===== src/rtl/fault_campaign_mod.sv =====
// Fault-injection campaign engine: squares B, injects a fault into the product,
// reduces golden and faulted products modulo A bit-serially, and counts mismatches.
module fault_campaign_mod #(
    parameter int BW = 4,
    parameter int AW = 8,
    parameter int PW = 2 * BW,
    parameter int LW = $clog2(PW),
    parameter int CW = $clog2(3 * PW + 1)
) (
    input  logic          clk,
    input  logic          reset,
    input  logic          start,
    input  logic [AW-1:0] a,
    input  logic [BW-1:0] b,
    input  logic [LW-1:0] f_loc,
    input  logic [1:0]    f_type,
    input  logic          sweep,
    output logic          busy,
    output logic          done,
    output logic [PW-1:0] c,
    output logic [AW-1:0] y,
    output logic [AW-1:0] golden_y,
    output logic          mismatch,
    output logic          divzero,
    output logic [CW-1:0] detect_count
);

    typedef enum logic [2:0] {
        S_IDLE,
        S_INJECT,
        S_DIV,
        S_CHECK,
        S_DONE
    } state_t;

    state_t        state_q, state_d;
    logic [AW-1:0] a_q, a_d;
    logic [PW-1:0] m_q, m_d;
    logic [LW-1:0] loc_q, loc_d;
    logic [1:0]    type_q, type_d;
    logic          sweep_q, sweep_d;
    logic          dz_q, dz_d;
    logic [PW-1:0] c_q, c_d;
    logic [PW-1:0] csh_q, csh_d;
    logic [PW-1:0] msh_q, msh_d;
    logic [AW:0]   remc_q, remc_d;
    logic [AW:0]   remm_q, remm_d;
    logic [LW-1:0] bit_q, bit_d;
    logic [AW-1:0] y_q, y_d;
    logic [AW-1:0] gy_q, gy_d;
    logic          mis_q, mis_d;
    logic [CW-1:0] det_q, det_d;

    // One restoring step: shift in next dividend bit, subtract divisor if it fits.
    function automatic logic [AW:0] rstep(input logic [AW:0] r,
                                          input logic d,
                                          input logic [AW-1:0] dv);
        logic [AW:0] s;
        s = {r[AW-1:0], d};
        if (s >= {1'b0, dv}) s = s - {1'b0, dv};
        return s;
    endfunction

    logic [PW-1:0] cf;
    logic [AW-1:0] yv, gv;

    always_comb begin
        state_d = state_q;
        a_d     = a_q;
        m_d     = m_q;
        loc_d   = loc_q;
        type_d  = type_q;
        sweep_d = sweep_q;
        dz_d    = dz_q;
        c_d     = c_q;
        csh_d   = csh_q;
        msh_d   = msh_q;
        remc_d  = remc_q;
        remm_d  = remm_q;
        bit_d   = bit_q;
        y_d     = y_q;
        gy_d    = gy_q;
        mis_d   = mis_q;
        det_d   = det_q;
        cf      = m_q;
        yv      = y_q;
        gv      = gy_q;
        case (state_q)
            S_IDLE: begin
                if (start) begin
                    a_d     = a;
                    m_d     = PW'(b) * PW'(b);
                    loc_d   = sweep ? '0 : f_loc;
                    type_d  = sweep ? 2'd1 : f_type;
                    sweep_d = sweep;
                    det_d   = '0;
                    dz_d    = (a == '0);
                    state_d = S_INJECT;
                end
            end
            S_INJECT: begin
                cf = m_q;
                if (32'(loc_q) < PW) begin
                    case (type_q)
                        2'd1:    cf[loc_q] = 1'b0;
                        2'd2:    cf[loc_q] = 1'b1;
                        2'd3:    cf[loc_q] = ~m_q[loc_q];
                        default: cf = m_q;
                    endcase
                end
                c_d     = cf;
                csh_d   = cf;
                msh_d   = m_q;
                remc_d  = '0;
                remm_d  = '0;
                bit_d   = '0;
                state_d = dz_q ? S_CHECK : S_DIV;
            end
            S_DIV: begin
                remc_d = rstep(remc_q, csh_q[PW-1], a_q);
                remm_d = rstep(remm_q, msh_q[PW-1], a_q);
                csh_d  = csh_q << 1;
                msh_d  = msh_q << 1;
                bit_d  = bit_q + 1'b1;
                if (bit_q == LW'(PW - 1)) state_d = S_CHECK;
            end
            S_CHECK: begin
                yv    = dz_q ? AW'(c_q) : remc_q[AW-1:0];
                gv    = dz_q ? AW'(m_q) : remm_q[AW-1:0];
                y_d   = yv;
                gy_d  = gv;
                mis_d = (yv != gv);
                if ((yv != gv) && (det_q != '1)) det_d = det_q + 1'b1;
                state_d = S_DONE;
                if (sweep_q) begin
                    if (type_q != 2'd3) begin
                        type_d  = type_q + 2'd1;
                        state_d = S_INJECT;
                    end else if (loc_q != LW'(PW - 1)) begin
                        type_d  = 2'd1;
                        loc_d   = loc_q + 1'b1;
                        state_d = S_INJECT;
                    end
                end
            end
            S_DONE:  state_d = S_IDLE;
            default: state_d = S_IDLE;
        endcase
    end

    always_ff @(posedge clk or posedge reset) begin
        if (reset) begin
            state_q <= S_IDLE;
            a_q     <= '0;
            m_q     <= '0;
            loc_q   <= '0;
            type_q  <= '0;
            sweep_q <= 1'b0;
            dz_q    <= 1'b0;
            c_q     <= '0;
            csh_q   <= '0;
            msh_q   <= '0;
            remc_q  <= '0;
            remm_q  <= '0;
            bit_q   <= '0;
            y_q     <= '0;
            gy_q    <= '0;
            mis_q   <= 1'b0;
            det_q   <= '0;
        end else begin
            state_q <= state_d;
            a_q     <= a_d;
            m_q     <= m_d;
            loc_q   <= loc_d;
            type_q  <= type_d;
            sweep_q <= sweep_d;
            dz_q    <= dz_d;
            c_q     <= c_d;
            csh_q   <= csh_d;
            msh_q   <= msh_d;
            remc_q  <= remc_d;
            remm_q  <= remm_d;
            bit_q   <= bit_d;
            y_q     <= y_d;
            gy_q    <= gy_d;
            mis_q   <= mis_d;
            det_q   <= det_d;
        end
    end

    assign busy = (state_q == S_INJECT) || (state_q == S_DIV) || (state_q == S_CHECK);
    assign done = (state_q == S_DONE);
    assign c            = c_q;
    assign y            = y_q;
    assign golden_y     = gy_q;
    assign mismatch     = mis_q;
    assign divzero      = dz_q;
    assign detect_count = det_q;

endmodule

===== config.mk =====
export PLATFORM = ihp-sg13g2
export DESIGN_NAME = fault_campaign_mod
export DESIGN_NICKNAME = d
export VERILOG_FILES = /design/src/rtl/fault_campaign_mod.sv
export SDC_FILE = /design/constraint.sdc
export NUM_CORES = 1
export LEC_CHECK = 0
export BUFFER_PORTS_ARGS = -buffer_cell sg13g2_buf_2
export CORE_MARGIN = 18
export CORE_UTILIZATION = 46
export CTS_CLUSTER_DIAMETER = 200
export DETAILED_ROUTE_END_ITERATION = 12
export GPL_ROUTABILITY_DRIVEN = 0
export PLACE_DENSITY = 0.73
export SYNTH_ARGS = -nofsm -noshare
export SYNTH_HDL_FRONTEND = slang
export SYNTH_SLANG_ARGS = --single-unit

===== constraint.sdc =====
create_clock -name clk -period 1.9 [get_ports clk]
set_input_delay 0.095 -clock clk [delete_from_list [all_inputs] [get_ports clk]]
set_output_delay 0.095 -clock clk [all_outputs]
set_load 0.02 [all_outputs]

# [After elaboration in Yosys (flattened, before gate mapping)]
# Cells that the tools add are included.
[word_totals] ff_bits=91 input_bits=21 out_inout_bits=33 wordCells=101
[classes] addsub=6 n_mul=1 magnitude_cmp=4 n_eq_ne=19 mux=37 n_bitwise=4 reduce_logical=13
[ops] cell="8-bit case mux with 2 select lines" count=4
[ops] cell="8-bit 2-to-1 mux" count=4
[ops] cell="3-bit 2-to-1 mux" count=10
[ops] cell="8-bit case mux with 3 select lines" count=1
[ops] cell="9-bit by 8-bit greater-or-equal comparator with 1-bit output" count=2
[ops] cell="8-bit subtractor" count=2
[ops] cell="2-bit != test, second input constant" count=7
[ops] cell="3-bit case mux with 2 select lines" count=2
[ops] cell="3-bit case mux with 4 select lines" count=1
[ops] cell="2-bit 2-to-1 mux" count=5
[ops] cell="5-bit 2-to-1 mux" count=2
[ops] cell="5-bit case mux with 2 select lines" count=1
[ops] cell="8-bit bitwise AND" count=1
[ops] cell="8-bit bitwise mux" count=1
[ops] cell="8-bit logical NOT" count=1
[ops] cell="4-bit by 4-bit multiplier with 8-bit output" count=1
[ops] cell="8-bit != test" count=1
[ops] cell="8-bit inverter" count=1
[ops] cell="8-bit bitwise OR" count=1
[ops] cell="3-bit by 1-bit adder with 3-bit output, second input constant" count=2
[ops] cell="3-bit by 2-bit == test with 1-bit output, second input constant" count=2
[ops] cell="3-bit == test, second input constant" count=2
[ops] cell="3-bit != test, second input constant" count=2
[ops] cell="5-bit by 1-bit adder with 5-bit output, second input constant" count=1
[ops] cell="other kinds (20)" count=27

# [Longest topological paths before layout]
# Gate-level depths: netlist of run 1.
[depth] word_depth=8 ltp_mapped=10 depth_no_buf=8

# [Least setup slack after synthesis of run 1]
# Ideal clock, no wire load.
[synth_timing] path_kind="register to register" from="register a_q[1]" to="register remm_q[6]" arrival_ns=1.272 required_time_ns=1.779 path_slack_ns=0.507 stages_incl_launch_ff=10 path_cell_list="dfrbpq_1 -> buf_16 -> nand2b_2 -> o21ai_1 -> nor4_1 -> nor4_2 -> nor2b_1 -> mux2_1 -> a221oi_1 -> inv_1"
[synth_between] elab_chain_cells=3 elab_cells_between_ends=4 cone_classes="1 x add/sub; 1 x order compare; 2 x mux"
[synth_lines] item="start: declaration" line_no="37" source="logic [AW-1:0] a_q, a_d;"
[synth_lines] item="start signal: assignment" line_no="154" source="a_q <= '0;"
[synth_lines] item="start signal: assignment" line_no="172" source="a_q <= a_d;"
[synth_lines] item="8-bit subtractor or 9-bit by 8-bit greater-or-equal comparator with 1-bit output (tied branches)" line_no="60" source="if (s >= {1'b0, dv}) s = s - {1'b0, dv};"
[synth_lines] item="8-bit 2-to-1 mux (*)" line_no="60"
[synth_lines] item="8-bit case mux with 2 select lines (*)" line_no="88" source="case (state_q)"
[synth_lines] item="end signal: assignment" line_no="182" source="remm_q <= remm_d;"
[synth_lines] item="end: declaration" line_no="47" source="logic [AW:0] remm_q, remm_d;"
# Every way passes the cells marked *; elsewhere a longest branch is shown, timed or not.
# A chain may end at the register's enable or synchronous reset.

# [Worst setup path after layout of run 1]
[layout_timing] from="register a_q[2]" to="register remc_q[2]"
[layout_between] elab_chain_cells=3 elab_cells_between_ends=4 cone_classes="1 x add/sub; 1 x order compare; 2 x mux"
[layout_lines] item="8-bit subtractor or 9-bit by 8-bit greater-or-equal comparator with 1-bit output (tied branches)" line_no="60"
[layout_lines] item="8-bit 2-to-1 mux (*)" line_no="60"
[layout_lines] item="8-bit case mux with 2 select lines (*)" line_no="88"
[layout_lines] item="end signal: assignment" line_no="181" source="remc_q <= remc_d;"
[layout_lines] item="end: declaration" line_no="46" source="logic [AW:0] remc_q, remc_d;"
# Marked as above.

==> out/results.tsv, run 1 <==
metric	value	unit
grt_usage	7.97	%
dp_cells	689	
power.total	9.06	mW
grt_pass1_vias	4640	
grt_max_degree	17	
setup_tns	0	ps
layout-drive-gt1-share	12.5	%
placedInstanceArea	0.0101	mm2
hold_path.class	in -> reg	
syn_area	0.00983	mm2
yosysWarnings	1	
p_sw	2.92	mW
clk_path_buf_depth	2	
io_pins	54	
vias	4690	
multi_input_area	0.00461	mm2
endpoint_kind	flip-flop	
max_freq	614	MHz
taps	0	
io_buffers	53	
die_h	182	um
comb_power_share	35.0	%
post-route-cell-area	0.0111	mm2
start_kind	flip-flop	
place_ws	103	ps
grt_setup_unrepaired	no	
intPower	6.14	mW
ir_drop	9.03	mV
antenna_found_initial	0	
synthCells	641	
synth_seq_area_share	44.8	%
grt_first_pass_wirelength	30500	um
firstDrtPassIters	5	
fin_crit_sh	85.7	%
grt-ovfl-total	0	
cts_sinks	90	
wirelength	19300	um
ys_ff_latch	90	
fin_cells	726	
cts.clk_slew.worst_paths	30	ps
fin_util	52.8	%
viasPerCell	6.46	
p_clk_share	20.4	%
cp_max_fo	7	
seqCellArea	0.00441	mm2
insertion_delay	300	ps
hold_slack	13.4	ps
pwr-share-seq	44.6	%
worst_pin_slew	279	ps
coreArea	0.0210	mm2
cp.arrival	1780	ps
layout_commonest_cell	o21ai_1	
die_area	0.0332	mm2
violations	fanout limit	
drv_fanout	1	
finalSetupViolCount	0	
crit_required	2060	ps
slew_violations	0	
wl_per_cell	26.6	um
htreeDepth	4	
initial_core_util	46.9	%
fp-row-count	38	
final_cell_mix	o21ai_1, dfrbpq_1, nand2_1	
post-route-drc-count	0	
cap_viol_max_count	0	
rrSetupSlack	270	ps
final_nets	743	
worst_slack	272	ps
avgSynthCellArea	15.3	um2
ant_nets	0	
syn2layout_area_growth	12.5	%
dp_hpwl	14800	um
power_density	819	mW/mm2
fin_skew	11.5	ps
hold_viol	0	
path_class	reg -> reg	
status	finished with violations	
layout_min_cycle_time	1630	ps
dr.first_iter.drc_count	331	
cellLeakagePower	683	nW
clock-root-buffer	buf_8	
yosysUniqueCellTypes	35	
antenna_cells	0	
die_w	182	um
relSlewSlack	88.9	%
cts_tree	built	
swShare	32.2	%
cts_buffers	17	
synth_nets	662	
fillCellCount	1180	
-- synth_stat cells --
cell | number | area (um2)
a21o_1 | 9 | 114
a21oi_1 | 35 | 318
a221oi_1 | 5 | 72.6
a22oi_1 | 13 | 141
and2_1 | 19 | 172
and3_1 | 2 | 25.4
and4_1 | 1 | 14.5
buf_1 | 44 | 319
buf_16 | 1 | 45.4
buf_2 | 6 | 54.4
buf_4 | 5 | 72.6
buf_8 | 7 | 165
dfrbpq_1 | 90 | 4410
dlygate4sd2_1 | 1 | 14.5
inv_1 | 26 | 142
mux2_1 | 15 | 272
mux2_2 | 1 | 20.0
nand2_1 | 81 | 588
nand2_2 | 2 | 21.8
nand2b_1 | 24 | 218
nand2b_2 | 3 | 43.5
nand3_1 | 13 | 118
nand3b_1 | 3 | 38.1
nand4_1 | 6 | 65.3
nor2_1 | 28 | 203
nor2b_1 | 32 | 290
nor2b_2 | 3 | 38.1
nor3_1 | 4 | 36.3
nor3_2 | 4 | 65.3
nor4_1 | 13 | 142
nor4_2 | 4 | 87.1
o21ai_1 | 96 | 871
or2_1 | 3 | 27.2
xnor2_1 | 33 | 479
xor2_1 | 9 | 131
-- layout make-up --
cell class | instances | area share, %
Multi-Input combinational cell | 461 | 41.7
Sequential cell | 90 | 39.9
Timing Repair Buffer | 126 | 10.1
Clock buffer | 17 | 6.77
Inverter | 26 | 1.28
Clock inverter | 6 | 0.295
-- cells by family after synthesis --
kind of cell / Yosys count / synth area share, %
AO/OA/AOI/OAI: 158 / 15.4
AND/OR/NAND/NOR: 245 / 22.3
buffers and inverters: 90 / 8.27
flip-flops: 90 / 44.8
multiplexers: 16 / 2.97
XOR/XNOR: 42 / 6.20
-- critical path, cell delays in order, from the launching register on --
cell      delay (ps)
dfrbpq_1         260
nor2b_2          160
o21ai_1          160
nor4_1           210
nor4_2           110
a221oi_1         190
buf_2            140
nor2_1            50
xnor2_1          100
o21ai_1          110
-- registers in the layout, summed over array words and instances, names as in the netlist --
signal and count:
a_q 8, c 8, csh_q 8, golden_y 8, msh_q 8, remc_q 8, remm_q 8, y 8
m_q 7, detect_count 5, bit_q 3, loc_q 3, state_q 3, type_q 2, divzero 1, mismatch 1
sweep_q 1
-- layer usage --
layer / GRT usage (%) / vias to the layer above / routed length [um]
Metal3: 11.9 / 164 / 8280
Metal2: 21.0 / 2136 / 10100
Metal4: 0.0271 / 0 / 935
Metal5: 0 / - / 0
Metal1: - / 2390 / -
-- worst paths after layout --
kind                              from   endpoint  cells past startpoint
max in group asynchronous        reset   bit_q[0]                      5
worst min register to register    y[7]       y[7]                      2
min in group asynchronous        reset       y[1]                      2
worst max register to register  a_q[2]  remc_q[2]                      9
worst min-delay path              a[0]     a_q[0]                      2
worst max-delay path            a_q[2]  remc_q[2]                      9
-- power by group through the flow --
stage / Sequential, mW / Clock (mW) / Combinational (mW)
3_3_place_gp: 4.04 / 0 / 2.99
5_1_grt: 4.13 / 1.95 / 3.49
6_report: 4.05 / 1.85 / 3.17
2_1_floorplan: 3.88 / 0 / 2.61
3_5_place_dp: 4.07 / 0 / 3.08
4_1_cts: 4.05 / 1.88 / 3.12
-- repair_timing --
item,in CTS,in global routing
setup buffers,0,3
hold endpoints to repair,7,4
endpoints found under the setup margin,0,12
hold buffers,7,4
gates resized for setup,0,0
Power figures use the tool's default switching activity.
==> run 2, diff against run 1 <==
CAP_MARGIN = 25   (was default)
PLACE_DENSITY = 0.7   (was 0.73)
REMOVE_ABC_BUFFERS = 1   (was default)
clock period = 1.75 ns   (was 1.9 ns; I/O delays follow)
==> run 2 against run 1 <==
Compared with the run above:
- the flow still finishes with violations (fanout limit)
- via count increased by 2.5%
- wire length increased by 2.7%
- clock-buffer cell count unchanged
- sequential share of layout area decreased by 0.34 points
- critical path type unchanged
- largest cell class unchanged
==> out/results.tsv, run 2 (same netlist as run 1, synthesis figures left out) <==
metric	value	unit	change
insertion_delay	300	ps	about the same
htreeDepth	4		unchanged
fin_util	53.2	%	+0.45 points
finalSetupViolCount	0		unchanged
reg2regPathDepth	9		unchanged
die_area	0.0332	mm2	unchanged
status	finished with violations		
dr.first_iter.drc_count	277		-16%
max_freq	621	MHz	+1.0%
fp-row-count	38		unchanged
syn2layout_area_growth	13.4	%	
endpoint_kind	flip-flop		
fillCellCount	1191		+0.93%
hold_path.class	in -> reg		
multi_input_area	0.00461	mm2	unchanged
ir_drop	10.2	mV	+13%
antenna_found_initial	0		unchanged
layout-drive-gt1-share	12.5	%	-0.017 points
max_stage_delay	260	ps	about the same
antenna_cells	0		unchanged
hp-start	b[0]		
grt_pass1_vias	4775		+2.9%
dp_cells	697		+1.2%
cp_cell_sequence	nor2b_2 -> o21ai_1 -> nor4_1 -> nor4_2 -> a221oi_1 -> buf_2 -> nor2b_1 -> xnor2_1 -> o21ai_1		
r2r-end	remm_q[0]		
rrSetupSlack	140	ps	-130 ps
violations	fanout limit		
grt_setup_unrepaired	yes		
wl_per_cell	27.0	um	+1.5%
io_pins	54		unchanged
cts_sinks	90		unchanged
path_delay_family	simple AND/OR/NAND/NOR gates		
final_cell_mix	o21ai_1, dfrbpq_1, nand2_1		
layout_commonest_cell	o21ai_1		
coreArea	0.0210	mm2	unchanged
clock-root-buffer	buf_8		
start_kind	flip-flop		
grt_max_degree	17		unchanged
io_buffers	53		unchanged
cts_tree	built		
critical_path.most_common_cell	o21ai_1		
crit_required	1900	ps	-160 ps
firstDrtPassIters	4		-1
drv_fanout	1		unchanged
cellLeakagePower	678	nW	-0.70%
crit_slowest_cell	dfrbpq_1		
final_nets	752		+1.2%
crit_start	a_q[2]		
cts.clk_slew.worst_paths	30	ps	about the same
dp_hpwl	15200	um	+2.8%
cp.depth	9		unchanged
grt_usage	8.25	%	+0.28 points
min_to	m_q[3]		
worst_pin_slew	246	ps	-33.4 ps
taps	0		unchanged
initial_core_util	46.9	%	unchanged
cp_max_fo	7		unchanged
seqCellArea	0.00441	mm2	unchanged
die_h	182	um	unchanged
ant_nets	0		unchanged
cap_viol_max_count	0		unchanged
layout_min_cycle_time	1610	ps	-16.5 ps
wirelength	19800	um	+2.7%
viasPerCell	6.54		+1.3%
grt-ovfl-total	0		unchanged
fin_crit_sh	92.1	%	+6.4 points
grt_first_pass_wirelength	31600	um	+3.8%
hold_viol	0		unchanged
die_w	182	um	unchanged
post-route-drc-count	0		unchanged
hold_depth	3		+1
slew_violations	0		unchanged
relSlewSlack	90.2	%	+1.3 points
cp.arrival	1760	ps	-20 ps
reg2reg_from	a_q[2]		
vias	4809		+2.5%
power_density	885	mW/mm2	+8.1%
cts_buffers	17		unchanged
path_class	reg -> reg		
fin_cells	735		+1.2%
clk_path_buf_depth	2		unchanged
fin_skew	4.89	ps	-6.64 ps
crit_buf_inv	1		unchanged
==> run 2: power breakdown <==
group	internal, mW	total, mW	switching (mW)
registers	3.84	4.38	0.538
clock network	1.38	2.04	0.657
logic	1.47	3.47	2.00
==> run 2: area by class of cell <==
type	instances	share of cell area, %
Clock inverter	6	0.293
Timing Repair Buffer	135	10.9
Clock buffer	17	6.72
Multi-Input combinational cell	461	41.3
Inverter	26	1.27
Sequential cell	90	39.5
==> run 2: worst register-to-register path, delay by kind of cell, from the launching register on <==
kind                      cells  stage delay (ps)
AOI/OAI and AO/OA             3              410
buffers and inverters         1              160
and+or+nand+nor               4              550
xor gates and xnor gates      1              100
DFF                           1              260
==> run 2: worst max path at each step <==
| stage | to | slack [ps] |
|---|---|---|
| after floorplan | a_q[0] | -100 |
| after CTS | loc_q[0] | 120 |
| final | remm_q[0] | 140 |
| after global placement | remm_q[0] | 260 |
| after detailed placement | remm_q[0] | 160 |
| after global routing | remm_q[0] | 3 |
==> run 2: per-layer routing <==
layer / up-vias / routed length [um] / global-route usage [%]
Metal5: - / 4 / 0
Metal4: 2 / 810 / 0.0677
Metal3: 153 / 8900 / 12.8
Metal2: 2255 / 10100 / 21.1
Metal1: 2399 / - / -
==> run 2: stage by stage <==
step | instance area, um2 | setup WS (ps) | hold slack [ps] | power [mW] | setup TNS (ps)
after global placement | 10100 | 256 | 258 | 7.67 | 0
after CTS | 11100 | 119 | 6.51 | 9.86 | 0
final | 11200 | 139 | 26.8 | 9.88 | 0
after floorplan | 9160 | -100 | 183 | 6.62 | -9030
after global routing | 11200 | 2.93 | 16.1 | 10.4 | 0
after detailed placement | 10100 | 160 | 261 | 7.80 | 0
==> run 2: what timing repair did <==
action                                 CTS  global route
setup endpoints to repair                0            12
setup buffers                            0             1
hold buffers                            14             0
gates resized for setup                  0             3
endpoints found under the hold margin   12             0
==> run 3, diff against run 2 <==
CORE_UTILIZATION = 60   (was 46)
PLACE_DENSITY = 0.87   (was 0.7)
==> run 3 against run 2 <==
Compared with the run above:
- the run still ends with fanout limit unresolved
- sequential power about the same
- core utilization increased by 15 points
- critical path type unchanged
- die area decreased by 19%
- sequential cell count unchanged
- highest routed layer unchanged
- cell count decreased by 0.68%
- clock skew increased by 1.4 ps
- register-to-register slack got worse by 20 ps
- first-iteration DRC count increased by 36%
==> out/results.tsv, run 3 (same netlist as run 1, synthesis figures left out) <==
metric	value	unit	change
violations	fanout limit		
dr.first_iter.drc_count	377		+36%
cts_sinks	90		unchanged
firstDrtPassIters	4		unchanged
path_delay_family	simple AND/OR/NAND/NOR gates		
antenna_found_initial	0		unchanged
syn2layout_area_growth	9.91	%	
relSlewSlack	85.7	%	-4.5 points
io_buffers	53		unchanged
finalSetupViolCount	0		unchanged
layout-drive-gt1-share	13.2	%	+0.63 points
cellLeakagePower	394	nW	-42%
start_kind	flip-flop		
power_density	840	mW/mm2	-5.2%
cts_tree	built		
viasPerCell	6.65		+1.6%
wl_metal3	7980	um	-10%
final_nets	747		-0.66%
die_w	164	um	-10%
path_class	reg -> reg		
coreArea	0.0159	mm2	-24%
hold_path.class	in -> reg		
wl_metal2	9680	um	-4.1%
cp_cell_sequence	nand2b_2 -> o21ai_1 -> buf_2 -> nor4_2 -> nor4_2 -> a221oi_1 -> buf_2 -> nor2_1 -> xnor2_1 -> o21ai_1		
cp_max_fo	7		unchanged
endpoint_kind	flip-flop		
worst_pin_slew	359	ps	+113 ps
grt_pass1_vias	4637		-2.9%
crit_slowest_cell	dfrbpq_1		
wl_per_cell	26.0	um	-3.4%
fin_skew	6.24	ps	+1.35 ps
dp_hpwl	14300	um	-6.2%
die_area	0.0269	mm2	-19%
post-route-drc-count	0		unchanged
layout_min_cycle_time	1630	ps	+16.6 ps
initial_core_util	61.7	%	+15 points
clk_path_buf_depth	2		unchanged
grt_usage	9.83	%	+1.6 points
max_stage_delay	250	ps	about the same
drv_fanout	1		unchanged
slew_violations	0		unchanged
max_freq	614	MHz	-1.0%
vias	4855		+0.96%
insertion_delay	340	ps	+40 ps
cp.arrival	1820	ps	+60 ps
routed-wl-metal4	1350	um	+66%
io_pins	54		unchanged
setup_tns	0	ps	unchanged
htreeDepth	4		unchanged
cts_buffers	17		unchanged
grt_max_degree	17		unchanged
status	finished with violations		
crit_buf_inv	2		+1
taps	0		unchanged
cts.clk_slew.worst_paths	30	ps	about the same
dr.max_layer_used	Metal5		
wirelength	19000	um	-4.0%
clock-root-buffer	buf_4		
grt_first_pass_wirelength	30300	um	-4.2%
antenna_cells	0		unchanged
layout_commonest_cell	o21ai_1		
die_h	164	um	-10%
crit_required	1950	ps	+50 ps
cap_viol_max_count	0		unchanged
hold_viol	0		unchanged
power.total	9.07	mW	-8.1%
grt-ovfl-total	0		unchanged
ir_drop	9.49	mV	-6.7%
fp-row-count	33		-13%
ant_nets	0		unchanged
final_cell_mix	o21ai_1, dfrbpq_1, nand2_1		
fin_crit_sh	93.0	%	+0.95 points
==> run 3: tightest hold or removal path, cell delays in order <==
cell	delay (ps)
buf_2	60
inv_1	40
a21oi_1	70
nand2_1	50
o21ai_1	40
==> run 3: cell type report <==
type,count,area [um2]
sequential,90,4410
timing repair buffer,130,1190
multi-input combinational,461,4640
clock inverter,6,32.7
fill,732,5120
inverter,26,142
clock buffer,17,392
==> run 3: worst paths after layout <==
| check | start | slack, ps | endpoint | depth (start not counted) |
|---|---|---|---|---|
| setup / recovery | a_q[1] | 120 | remm_q[4] | 10 |
| hold / removal | f_type[0] | 30 | type_q[0] | 5 |
| setup reg to reg | a_q[1] | 120 | remm_q[4] | 10 |
| hold reg to reg | msh_q[2] | 280 | msh_q[2] | 2 |
| max in group asynchronous | reset | 1150 | remc_q[4] | 4 |
| min in group asynchronous | reset | 50 | remm_q[0] | 2 |
==> run 3: metrics by stage <==
stage	utilization [%]	hold WS, ps	area (um2)	worst slack [ps]	instances
final	67.9	32.8	10800	122	730
after global routing	67.9	34.4	10800	-47.6	730
after CTS	67.5	13.4	10800	72.8	727
after detailed placement	63.2	260	10100	81.8	688
after global placement	63.2	257	10100	174	688
after floorplan	-	183	9160	-100	577
==> run 3: repair_timing <==
| action | in CTS | in global routing |
|---|---|---|
| hold endpoints to repair | 16 | 0 |
| setup endpoints to repair | 0 | 14 |
| gates resized for setup | 0 | 7 |
| hold buffers | 16 | 0 |
| setup buffers | 0 | 3 |
==> run 3: layer usage <==
layer   GRT usage (%)  vias up
Metal3           14.0      239
Metal2           26.6     2220
Metal4          0.205        4
Metal1              -     2392
Metal5              0        -
==> run 3: where the power goes <==
group | total, mW | internal (mW) | switching, mW
Clock | 1.22 | 0.700 | 0.522
Combinational | 3.46 | 1.48 | 1.99
Sequential | 4.39 | 3.84 | 0.551
Total | 9.07 | 6.01 | 3.06
